File: src/rtl/lsu_pkg.sv
// Shared types and helpers for the SRAM load/store unit.
// Misaligned-access trapping is enabled by defining LSU_MISALIGN_TRAP_EN.
package lsu_pkg;

    typedef enum logic [1:0] {
        IDLE = 2'd0,
        REQ  = 2'd1,
        DONE = 2'd2
    } lsu_state_e;

    localparam logic [2:0] F3_B  = 3'b000;
    localparam logic [2:0] F3_H  = 3'b001;
    localparam logic [2:0] F3_W  = 3'b010;
    localparam logic [2:0] F3_BU = 3'b100;
    localparam logic [2:0] F3_HU = 3'b101;

    // Byte enables for a store; the size is encoded in funct3[1:0].
    function automatic logic [3:0] bmask_f(input logic [2:0] funct3, input logic [1:0] addr_lo);
        case (funct3[1:0])
            2'b00:   return 4'b0001 << addr_lo;
            2'b01:   return 4'b0011 << {addr_lo[1], 1'b0};
            default: return 4'b1111;
        endcase
    endfunction

    // Store data is replicated across lanes so the byte mask alone selects the target.
    function automatic logic [31:0] wdata_f(input logic [2:0] funct3, input logic [31:0] st_data);
        case (funct3[1:0])
            2'b00:   return {4{st_data[7:0]}};
            2'b01:   return {2{st_data[15:0]}};
            default: return st_data;
        endcase
    endfunction

endpackage

File: src/rtl/lsu_ld_align.sv
// Load-data lane select plus sign/zero extension for RV32I loads.
module lsu_ld_align
    import lsu_pkg::*;
(
    input  logic [31:0] rdata,
    input  logic [2:0]  funct3,
    input  logic [1:0]  addr_lo,
    output logic [31:0] result
);

    logic [7:0]  byte_sel;
    logic [15:0] half_sel;

    always_comb begin
        byte_sel = rdata[7:0];
        case (addr_lo)
            2'd0: byte_sel = rdata[7:0];
            2'd1: byte_sel = rdata[15:8];
            2'd2: byte_sel = rdata[23:16];
            2'd3: byte_sel = rdata[31:24];
            default: byte_sel = rdata[7:0];
        endcase
        half_sel = addr_lo[1] ? rdata[31:16] : rdata[15:0];
    end

    // funct3[2] selects zero extension; 011/110/111 fall through to a plain word.
    always_comb begin
        result = rdata;
        case (funct3[1:0])
            2'b00:   result = funct3[2] ? {24'd0, byte_sel} : {{24{byte_sel[7]}}, byte_sel};
            2'b01:   result = funct3[2] ? {16'd0, half_sel} : {{16{half_sel[15]}}, half_sel};
            default: result = rdata;
        endcase
    end

endmodule

File: src/rtl/lsu_sram.sv
// Load/store unit driving a word-wide req/ack SRAM; stalls the core while an access is outstanding.
// Optional feature: LSU_MISALIGN_TRAP_EN traps misaligned half/word accesses instead of forcing alignment.
module lsu_sram
    import lsu_pkg::*;
#(
    parameter int ADDR_W      = 18,
    parameter int TIMEOUT_CYC = 255
) (
    input  logic              i_clk,
    input  logic              i_rst_n,
    input  logic              i_lsu_en,
    input  logic              i_lsu_we,
    input  logic [2:0]        i_funct3,
    input  logic [31:0]       i_addr,
    input  logic [31:0]       i_st_data,
    output logic              o_stall,
    output logic              o_ld_valid,
    output logic [31:0]       o_ld_data,
    output logic              o_err,
    output logic              o_misalign,
    output logic              o_sram_req,
    output logic              o_sram_we,
    output logic [ADDR_W-1:0] o_sram_addr,
    output logic [3:0]        o_sram_bmask,
    output logic [31:0]       o_sram_wdata,
    input  logic              i_sram_ack,
    input  logic [31:0]       i_sram_rdata
);

    localparam int CNT_W = (TIMEOUT_CYC > 1) ? $clog2(TIMEOUT_CYC) : 1;
    localparam logic [CNT_W-1:0] CNT_LAST = (TIMEOUT_CYC > 0) ? CNT_W'(TIMEOUT_CYC - 1) : '0;

    lsu_state_e         state_reg, state_next;
    logic               we_reg;
    logic [2:0]         funct3_reg;
    logic [ADDR_W+1:0]  addr_reg;
    logic [31:0]        st_data_reg;
    logic [31:0]        rdata_reg;
    logic               err_reg;
    logic               mis_reg;
    logic [CNT_W-1:0]   cnt_reg;

    logic               capture;
    logic               misaligned;
    logic               timeout_hit;
    logic               in_req;
    logic               in_done;
    logic [31:0]        aligned;

    assign capture = (state_reg == IDLE) && i_lsu_en;
    assign in_req  = (state_reg == REQ);
    assign in_done = (state_reg == DONE);

`ifdef LSU_MISALIGN_TRAP_EN
    always_comb begin
        misaligned = 1'b0;
        case (i_funct3[1:0])
            2'b00:   misaligned = 1'b0;
            2'b01:   misaligned = i_addr[0];
            default: misaligned = |i_addr[1:0];
        endcase
    end
`else
    assign misaligned = 1'b0;
`endif

    // Counter value CNT_LAST means this is the TIMEOUT_CYC-th unacknowledged REQ cycle.
    assign timeout_hit = in_req && !i_sram_ack && (TIMEOUT_CYC != 0) && (cnt_reg == CNT_LAST);

    always_comb begin
        state_next = state_reg;
        case (state_reg)
            IDLE:    if (i_lsu_en) state_next = misaligned ? DONE : REQ;
            REQ:     if (i_sram_ack || timeout_hit) state_next = DONE;
            DONE:    state_next = IDLE;
            default: state_next = IDLE;
        endcase
    end

    always_ff @(posedge i_clk) begin
        if (!i_rst_n) begin
            state_reg   <= IDLE;
            we_reg      <= 1'b0;
            funct3_reg  <= 3'd0;
            addr_reg    <= '0;
            st_data_reg <= 32'd0;
            rdata_reg   <= 32'd0;
            err_reg     <= 1'b0;
            mis_reg     <= 1'b0;
            cnt_reg     <= '0;
        end else begin
            state_reg <= state_next;
            if (capture) begin
                we_reg      <= i_lsu_we;
                funct3_reg  <= i_funct3;
                addr_reg    <= i_addr[ADDR_W+1:0];
                st_data_reg <= i_st_data;
                err_reg     <= 1'b0;
                mis_reg     <= misaligned;
                cnt_reg     <= '0;
            end
            if (in_req) begin
                if (i_sram_ack) begin
                    if (!we_reg) rdata_reg <= i_sram_rdata;
                end else begin
                    cnt_reg <= cnt_reg + 1'b1;
                end
                if (timeout_hit) err_reg <= 1'b1;
            end
        end
    end

    lsu_ld_align u_ld_align (
        .rdata   (rdata_reg),
        .funct3  (funct3_reg),
        .addr_lo (addr_reg[1:0]),
        .result  (aligned)
    );

    // SRAM-side outputs are only non-zero while a request is in flight.
    assign o_stall      = in_req || ((state_reg == IDLE) && i_lsu_en);
    assign o_sram_req   = in_req;
    assign o_sram_we    = in_req && we_reg;
    assign o_sram_addr  = in_req ? addr_reg[ADDR_W+1:2] : '0;
    assign o_sram_bmask = !in_req ? 4'b0000 : (we_reg ? bmask_f(funct3_reg, addr_reg[1:0]) : 4'b1111);
    assign o_sram_wdata = (in_req && we_reg) ? wdata_f(funct3_reg, st_data_reg) : 32'd0;

    assign o_ld_valid = in_done && !we_reg && !err_reg && !mis_reg;
    assign o_ld_data  = o_ld_valid ? aligned : 32'd0;
    assign o_err      = in_done && err_reg;

`ifdef LSU_MISALIGN_TRAP_EN
    assign o_misalign = in_done && mis_reg;
`else
    assign o_misalign = 1'b0;
`endif

endmodule

File: config.mk
export PLATFORM = asap7
export DESIGN_NAME = lsu_sram
export DESIGN_NICKNAME = d
export VERILOG_FILES = /design/src/rtl/lsu_pkg.sv /design/src/rtl/lsu_ld_align.sv /design/src/rtl/lsu_sram.sv
export SDC_FILE = /design/constraint.sdc
export NUM_CORES = 1
export LEC_CHECK = 0
export BUFFER_PORTS_ARGS = -buffer_cell BUFx4_ASAP7_75t_R
export CAP_MARGIN = 20
export CORE_MARGIN = 2
export CORE_UTILIZATION = 45
export CORNER = BC
export CTS_BUF_LIST = BUFx8_ASAP7_75t_R
export DETAILED_ROUTE_END_ITERATION = 8
export HOLD_SLACK_MARGIN = 3.0
export PLACE_DENSITY = 0.72
export SETUP_SLACK_MARGIN = 10.0
export SLEW_MARGIN = 25
export SYNTH_ARGS = -nofsm -noshare
export SYNTH_HDL_FRONTEND = slang
export SYNTH_SLANG_ARGS = --single-unit
File: constraint.sdc
# times in ps, capacitances in fF
create_clock -name i_clk -period 341 [get_ports i_clk]
set_input_delay 34.1 -clock i_clk [delete_from_list [all_inputs] [get_ports i_clk]]
set_output_delay 34.1 -clock i_clk [all_outputs]
set_load 3 [all_outputs]
==> results of run 1 <==
per-layer routing:
layer,track usage [%],vias to the layer above,share of wire (%)
M5,4.04,0,6.9
M2,17.4,3493,36
M3,15.1,509,43
M4,5.28,106,15
M6,0,0,0
M1,-,2513,-
M7,0,-,0
logic make-up (layout without fill, tap and decap cells):
kind of cell	after synthesis	after routing	share of synthesized area [%]
simple gates	196	196	21.7
other cells	1	1	0.0538
xor+xnor	1	1	0.197
compound gates	222	222	32.3
buf+inv	107	253	10.3
flops	99	99	35.5
power by group:
part	internal [uW]	switching [uW]	total [uW]
clock network	164	156	320
registers	483	34.7	518
logic	147	135	282
total	794	326	1120
layout make-up:
class,count,area share (%)
clock buffer,12,2.10
clock inverter,4,0.277
tie,1,0.0438
inverter,46,2.18
timing repair buffer,191,19.4
tap,98,2.86
sequential,99,28.9
multi-input combinational,419,44.2
cells in the mapped netlist, types with 2 or more instances:
master    instances  area, um^2
AND2x2           21        1.84
AND3x1           12        1.05
AO21x1           12        1.05
AO221x1           2       0.292
AO32x1           17        1.98
AOI211x1         10        1.75
AOI21x1           7       0.816
BUFx12f           4        1.05
BUFx2            32        2.33
BUFx3            12        1.05
BUFx4f            4       0.467
BUFx6f            9        1.31
DFFHQNx1         99        28.9
INVx1            39        1.71
INVx2             3       0.175
INVx3             4       0.292
NAND2x1          81        7.09
NOR2x1           23        2.01
NOR3x1            2       0.321
OA211x2         121        14.1
OA21x2           36        3.67
OA31x2            2       0.437
OA33x2            5       0.729
OAI22x1           8        1.17
OR2x2            40        3.50
OR3x1             7       0.612
OR4x1             4       0.408
OR5x1             2       0.233
per-stage QoR:
stage | power, uW | util (%) | setup slack (ps) | instances | hold WS, ps
after floorplan | 758 | - | 142 | 626 | 41.2
after global placement | 809 | 55.0 | 66.1 | 854 | 48.1
after detailed placement | 812 | 55.0 | 65.2 | 854 | 47.8
after CTS | 1120 | 56.3 | 17.1 | 870 | 14.6
after global routing | 1150 | 56.4 | 8.22 | 870 | 14.0
final | 1120 | 56.4 | 18.2 | 870 | 15.5
critical path, stage by stage, from the launching register on:
cell,delay [ps]
DFFHQNx1,82
INVx1,78
OA211x2,47
AOI211x1,11
BUFx4,24
worst paths after layout:
check,start,endpoint,cells past startpoint
hold / removal,i_st_data[16],st_data_reg[16]$_SDFFE_PN0P_,2
hold reg to reg,err_reg$_SDFF_PN0_,err_reg$_SDFF_PN0_,2
setup / recovery,funct3_reg[0]$_SDFFE_PN0P_,o_sram_wdata[28],4
setup reg to reg,state_reg[1]$_SDFFE_PN0P_,rdata_reg[11]$_SDFFE_PN0P_,5
==> impl_metrics.toml, run 1 <==
[finish]
layout_common_cells = "BUFx4, OA211x2, DFFHQNx1"
nNetsFinal = 871
seq_area_um2 = 28.9
multi_input_area_um2 = 44.1
drive_gt1_share_pct = 57.6
fill_cells = 933
final_cell_area_um2 = 99.9
final_common_cell = "BUFx4"
areaGrowthSynthToFinish_pct = 22.8
antenna_cells = 0

[synthesis]
syn-cell-area_um2 = 81.3
ys.flop_type = "DFFHQNx1"
synthCells = 626
ys_warn_count = 1
yosysUniqueCellTypes = 36
async_reset_ff_share_pct = 0
avgSynthCellArea_um2 = 0.130
ys_seq_elements = 99
synthesis.nets = 730
yosysSeqAreaShare_pct = 35.5

[sta]
timing.slew.headroom_pct = 50.6
slew_viol_final = 0
rsz0062_at_grt = "yes"
max_freq_ghz = 3.10
tns_ps = 0
hold_viol_final = 0
fin_crit_sh_pct = 94.7
setup_violations = 0
fin_skew_ps = 2.15
worst_pin_slew_ps = 158
fin_crit_ps = 323

[clocking]
htree_levels = 3
cts.hold.buffers_added = 0
cts_inserted_buffers = 9
worstSkewPairLatency_ps = 42
cts_setup_buffers = 0
cts_tree = "built"
path_clk_slew_ps = 17
post_cts_resized = 0
cts_buffer_depth = 2
clock-root-buffer = "BUFx8"
cts_sinks = 99

[pwr]
power_leakage_uw = 0.0680
ir_worst_vdd_mv = 3.27
powerDensity_mw_per_mm2 = 11200

[flow_run]
cap_violations = 0

[worst_setup_path]
path_class = "reg2out"
cp_data_required_time_ps = 307
cp-end-kind = "output port"
cp.arrival_ps = 289
rrSetupSlack_ps = 103
crit_path_max_fanout = 26
start_kind = "register"

[routing]
drt-wirelength-per-cell_um = 2.51
antenna_left = 0
drt_first_pass_iters = 5
drc = 0
first_iter_violations = 213
wl_m3_um = 934
routed_wl_mm = 2.19
vias_per_cell = 7.61
m2Wirelength_um = 779
vias = 6621
dr_wl_m4_um = 322

[placement]
place_congestion = 0.596
placed_area_um2 = 97.4
portBuffers = 182
dpl.hpwl_mm = 1.67

[floorplan]
start_util_pct = 45.9
die_x_um = 17.4
dieArea_um2 = 304
die_h_um = 17.4
ioPinCount = 196
rows = 49
core_area_um2 = 177

[grt]
grt-ovfl-total = 0
grt_pass1_vias = 6097
track_usage_pct = 8.44
grt_pass1_wl_mm = 3.29
grt_max_degree = 98

[hold_path]
hold_class = "in2reg"

[outcome]
run_status = "finished clean"
Power figures use the tool's default switching activity.
==> inputs of run 2 (changes only) <==
--- a/config.mk
+++ b/config.mk
@@ -7,6 +7,7 @@
 export LEC_CHECK = 0
 export BUFFER_PORTS_ARGS = -buffer_cell BUFx4_ASAP7_75t_R
 export CAP_MARGIN = 20
+export CORE_ASPECT_RATIO = 2
 export CORE_MARGIN = 2
 export CORE_UTILIZATION = 45
 export CORNER = BC
==> constraint.sdc (replaced) <==
# times in ps, capacitances in fF
create_clock -name i_clk -period 390 [get_ports i_clk]
set_input_delay 39 -clock i_clk [delete_from_list [all_inputs] [get_ports i_clk]]
set_output_delay 39 -clock i_clk [all_outputs]
set_load 3 [all_outputs]
==> impl_metrics.toml, run 2 (synthesis gave the netlist of run 1 again) <==
[worst_setup_path]
r2r-end = "addr_reg[17]$_SDFFE_PN0P_"
start_kind = "register"
rrSetupSlack_ps = 138
crit_path_max_fanout = 22
worst-r2r-cell-count = 5
cp.arrival_ps = 291
cp_data_required_time_ps = 351
path_class = "reg2out"
r2r_start = "state_reg[1]$_SDFFE_PN0P_"
cp-end-kind = "output port"

[floorplan]
start_util_pct = 46.2
die_x_um = 13.5
ioPinCount = 196
die_h_um = 23.0
dieArea_um2 = 311
rows = 69
core_area_um2 = 176

[routing]
drt_first_pass_iters = 4
vias = 6557
routed_wl_mm = 2.33
antenna_left = 0
vias_per_cell = 7.24
drc = 0
drt-wirelength-per-cell_um = 2.57
first_iter_violations = 167

[clocking]
cts_inserted_buffers = 9
cts.hold.buffers_added = 0
path_clk_slew_ps = 16
cts_buffer_depth = 2
post_cts_resized = 0
cts_sinks = 99
worstSkewPairLatency_ps = 42
clock-root-buffer = "BUFx8"
htree_levels = 3
cts_setup_buffers = 0
cts_tree = "built"

[grt]
grt_pass1_wl_mm = 3.49
track_usage_pct = 8.94
grt_max_degree = 98
grt_pass1_vias = 6322
grt-ovfl-total = 0

[sta]
whs_ps = 20.1
max_freq_ghz = 3.03
fin_skew_ps = 2.53
hold_viol_final = 0
timing.slew.headroom_pct = 43.6
fin_crit_ps = 330
worst_pin_slew_ps = 181
setup_violations = 0
rsz0062_at_grt = "no"
tns_ps = 0
fin_crit_sh_pct = 84.7
slew_viol_final = 0

[finish]
antenna_cells = 0
fill_cells = 975
nNetsFinal = 868
layout_common_cells = "BUFx4, OA211x2, DFFHQNx1"
areaGrowthSynthToFinish_pct = 23.7
final_common_cell = "BUFx4"
drive_gt1_share_pct = 57.2

[pwr]
ir_worst_vdd_mv = 3.09
seq_power_share_pct = 46.7
pwr-share-clk_pct = 27.9
power_uw = 975
power_leakage_uw = 0.0676
combPwrFrac_pct = 25.4
p_int_uw = 693
power.switching_uw = 281
swShare_pct = 28.8
powerDensity_mw_per_mm2 = 9680

[placement]
portBuffers = 182
dpl.hpwl_mm = 1.81
place_congestion = 0.575

[hold_path]
hold_class = "in2reg"
hold_path_depth = 2
min_from = "i_st_data[22]"
min_to = "st_data_reg[22]$_SDFFE_PN0P_"

[outcome]
run_status = "finished clean"

[flow_run]
cap_violations = 0
## run 2: how the worst max path moves through the flow
stage                          startpoint          endpoint  slack (ps)  depth (start not counted)
6_report       funct3_reg[0]$_SDFFE_PN0P_      o_ld_data[3]          60                          4
5_1_grt        funct3_reg[0]$_SDFFE_PN0P_      o_ld_data[3]          47                          4
4_1_cts        funct3_reg[0]$_SDFFE_PN0P_      o_ld_data[3]          60                          4
3_5_place_dp   funct3_reg[0]$_SDFFE_PN0P_      o_ld_data[3]         109                          4
3_3_place_gp   funct3_reg[0]$_SDFFE_PN0P_      o_ld_data[3]         109                          4
2_1_floorplan   state_reg[1]$_SDFFE_PN0P_  o_sram_wdata[13]         187                          6
## run 2: worst max-delay path: stages (launching register included)
cell      delay, ps
DFFHQNx1         74
NAND2x1          90
OA33x2           39
OA211x2          20
BUFx4            19
## run 2: final cells by class
class                           instances  area, um^2  share of cell area [%]
Multi-Input combinational cell        419        44.1                    43.8
Tie cell                                1      0.0437                  0.0435
Tap cell                              138        4.02                    4.00
Clock inverter                          3       0.160                   0.159
Sequential cell                        99        28.9                    28.7
Timing Repair Buffer                  188        19.2                    19.1
Inverter                               46        2.17                    2.16
Clock buffer                           12        2.10                    2.09
## run 2: layer usage
layer / up-vias / routed length [um] / track usage (%)
M7: - / 0 / 0
M6: 0 / 0 / 0
M5: 0 / 245 / 6.01
M4: 153 / 257 / 4.21
M3: 446 / 1150 / 18.1
M2: 3452 / 681 / 15.6
M1: 2506 / - / -
## run 2: through the flow
stage / worst slack [ps] / cells / util [%] / cell area, um^2
finish: 59.6 / 906 / 57.2 / 101
global route: 47.2 / 906 / 57.2 / 101
CTS: 59.7 / 906 / 57.2 / 101
detailed placement: 109 / 891 / 55.9 / 98.4
global placement: 109 / 891 / 55.9 / 98.4
floorplan: 187 / 626 / - / 81.3
## run 2: power groups by stage
stage | logic (uW) | clock network, uW | registers (uW)
5_1_grt | 258 | 284 | 457
3_5_place_dp | 246 | 0 | 467
3_3_place_gp | 244 | 0 | 467
6_report | 248 | 272 | 455
2_1_floorplan | 206 | 0 | 457
4_1_cts | 247 | 273 | 455
==> inputs of run 3 (changes only) <==
--- a/config.mk
+++ b/config.mk
@@ -5,6 +5,7 @@
 export SDC_FILE = /design/constraint.sdc
 export NUM_CORES = 1
 export LEC_CHECK = 0
+export ABC_AREA = 1
 export BUFFER_PORTS_ARGS = -buffer_cell BUFx4_ASAP7_75t_R
 export CAP_MARGIN = 20
 export CORE_ASPECT_RATIO = 2
@@ -14,7 +15,7 @@
 export CTS_BUF_LIST = BUFx8_ASAP7_75t_R
 export DETAILED_ROUTE_END_ITERATION = 8
 export HOLD_SLACK_MARGIN = 3.0
-export PLACE_DENSITY = 0.72
+export PLACE_DENSITY = 0.75
 export SETUP_SLACK_MARGIN = 10.0
 export SLEW_MARGIN = 25
 export SYNTH_ARGS = -nofsm -noshare
==> constraint.sdc (replaced) <==
# times in ps, capacitances in fF
create_clock -name i_clk -period 270 [get_ports i_clk]
set_input_delay 27 -clock i_clk [delete_from_list [all_inputs] [get_ports i_clk]]
set_output_delay 27 -clock i_clk [all_outputs]
set_load 3 [all_outputs]
==> impl_metrics.toml, run 3 <==
[worst_setup_path]
worst-path-stages = 7
max_stage_delay_ps = 57
cp.arrival_ps = 228
critPathTopFamily = "compound AO/OA/AOI/OAI gates"
rrSetupSlack_ps = 53
path_class = "reg2out"
cpMostUsedCell = "AOI21x1"
crit_slowest_cell = "DFFHQNx2"
endpoint = "o_ld_data[28]"
r2r-end = "cnt_reg[4]$_SDFF_PN0_"
critPathLaunch = "addr_reg[1]$_SDFFE_PN0P_"
cp_cell_sequence = "AND2x2 > AO21x1 > AOI21x1 > OAI21x1 > BUFx4f > AOI21x1 > BUFx4"
cp-end-kind = "output port"
start_kind = "register"
crit_path_max_fanout = 8
cp_num_buf_inv = 2
r2r_start = "state_reg[1]$_SDFFE_PN0P_"
cp_data_required_time_ps = 243
worst-r2r-cell-count = 7

[clocking]
path_clk_slew_ps = 16
cts_inserted_buffers = 9
worstSkewPairLatency_ps = 43
cts_sinks = 99
clock-root-buffer = "BUFx8"
cts_tree = "built"
htree_levels = 3
cts_buffer_depth = 2

[synthesis]
synthesis.nets = 759
synthTopCellsByArea = "DFFHQNx1, NAND2x1, OA211x2, OA21x2, NOR2x1"
syn-cell-area_um2 = 80.0
synth_comb_area_leader = "compound AO/OA/AOI/OAI gates"
synth_top_area_share_pct = 36.1
avgSynthCellArea_um2 = 0.122
synth_compound_area_share_pct = 31.3
yosysUniqueCellTypes = 25
synthCells = 655
async_reset_ff_share_pct = 0
ys_warn_count = 1
synth_top_area_cell = "DFFHQNx1"
synthXorXnorAreaFrac_pct = 0
synthAdderAreaFrac_pct = 0
ys.flop_type = "DFFHQNx1"
yosysSeqAreaShare_pct = 36.1
ys_seq_elements = 99
synthSimpleGateAreaFrac_pct = 24.5
synth_common_cells = "NAND2x1, DFFHQNx1, OA211x2"
synth.most_common_cell = "NAND2x1"

[sta]
slew_viol_final = 0
hold_viol_final = 0
tns_ps = 0
fin_crit_sh_pct = 94.6
fin_skew_ps = 2.90
setup_violations = 0
rsz0062_at_grt = "yes"
fin_crit_ps = 255
timing.slew.headroom_pct = 51.1
max_freq_ghz = 3.92
worst_pin_slew_ps = 157

[finish]
drive_gt1_share_pct = 49.7
antenna_cells = 0
final_common_cell = "BUFx4"
multi_input_area_um2 = 45.0
layout.cells.non_filler = 961
nNetsFinal = 923
layout_common_cells = "BUFx4, NAND2x1, DFFHQNx1"
seq_area_um2 = 29.0
areaGrowthSynthToFinish_pct = 29.5
fin_util_pct = 59.5
fill_cells = 943

[routing]
antenna_left = 0
routed_wl_mm = 2.20
drt_first_pass_iters = 4
drc = 0
drt-wirelength-per-cell_um = 2.29
first_iter_violations = 129
vias = 6432
vias_per_cell = 6.69

[pwr]
power_uw = 1410
powerDensity_mw_per_mm2 = 13600
power_leakage_uw = 0.0678
ir_worst_vdd_mv = 4.41

[grt]
grt-ovfl-total = 0
grt_pass1_wl_mm = 3.35
grt_pass1_vias = 6217
grt_max_degree = 96
track_usage_pct = 8.48

[placement]
portBuffers = 182
dp.cells = 938
place_congestion = 0.606
dpl.hpwl_mm = 1.72

[floorplan]
dieArea_um2 = 307
die_x_um = 13.4
start_util_pct = 45.9
core_area_um2 = 174
die_h_um = 22.9
ioPinCount = 196
rows = 69

[outcome]
run_status = "finished clean"

[flow_run]
cap_violations = 0

[hold_path]
hold_class = "in2reg"
## run 3: cell types whose count changed in the layout (fill, tap and decap cells not counted), sizes merged, moves of 17 or more
cell,change
NAND2,+23
OA21,+29
AOI21,+32
AO32,-17
AO21,+34
OR2,-30
NOR2,+36
OA211,-54
## run 3: kinds of logic (layout without fill, tap and decap cells)
logic type | Yosys count | count (layout)
AOI/OAI and AO/OA | 232 | 232
buffers and inverters | 105 | 273
DFF | 99 | 99
other | 1 | 1
and+or+nand+nor | 218 | 218
## run 3: worst min path at each step
stage | from | slack, ps | end | depth (start not counted)
final | i_addr[7] | 8 | addr_reg[7]$_SDFFE_PN0P_ | 2
after global routing | i_st_data[30] | 5 | st_data_reg[30]$_SDFFE_PN0P_ | 2
after CTS | i_addr[7] | 7 | addr_reg[7]$_SDFFE_PN0P_ | 2
after detailed placement | err_reg$_SDFF_PN0_ | 45 | err_reg$_SDFF_PN0_ | 2
after global placement | cnt_reg[4]$_SDFF_PN0_ | 44 | cnt_reg[4]$_SDFF_PN0_ | 2
after floorplan | i_addr[10] | 38 | addr_reg[10]$_SDFFE_PN0P_ | 1
## run 3: routing by layer
layer  wire (um)  vias to the layer above  track usage (%)
M5           172                        0             4.43
M6             0                        0                0
M2           716                     3380             15.8
M1             -                     2522                -
M4           245                      121             4.00
M3          1060                      409             17.2
M7             0                        -                0
## run 3: what timing repair did
action,CTS,global route
resized for setup,12,12
setup buffers,1,6
hold buffers,0,0
pin swaps,1,1
gates cloned,0,1
setup endpoints to repair,53,37
## run 3: area by class of cell
type / instances / area share (%)
Timing Repair Buffer: 202 / 20.1
Clock inverter: 5 / 0.451
Inverter: 56 / 2.45
Tie cell: 1 / 0.0422
Clock buffer: 10 / 1.69
Multi-Input combinational cell: 450 / 43.4
Sequential cell: 99 / 28.0
Tap cell: 138 / 3.89
## run 3: per-stage QoR
step,setup WS (ps),hold slack [ps],instance area (um^2)
final,14.7,7.82,104
after global placement,31.2,44.3,100
after detailed placement,27.0,44.9,100
after global routing,7.41,5.30,104
after CTS,12.3,6.72,103
after floorplan,74.0,38.1,80.0
## run 3: where the power goes
part	internal [uW]	switching, uW	total [uW]
clock network	181	209	390
registers	611	39.9	650
logic	186	182	368
total	977	431	1410
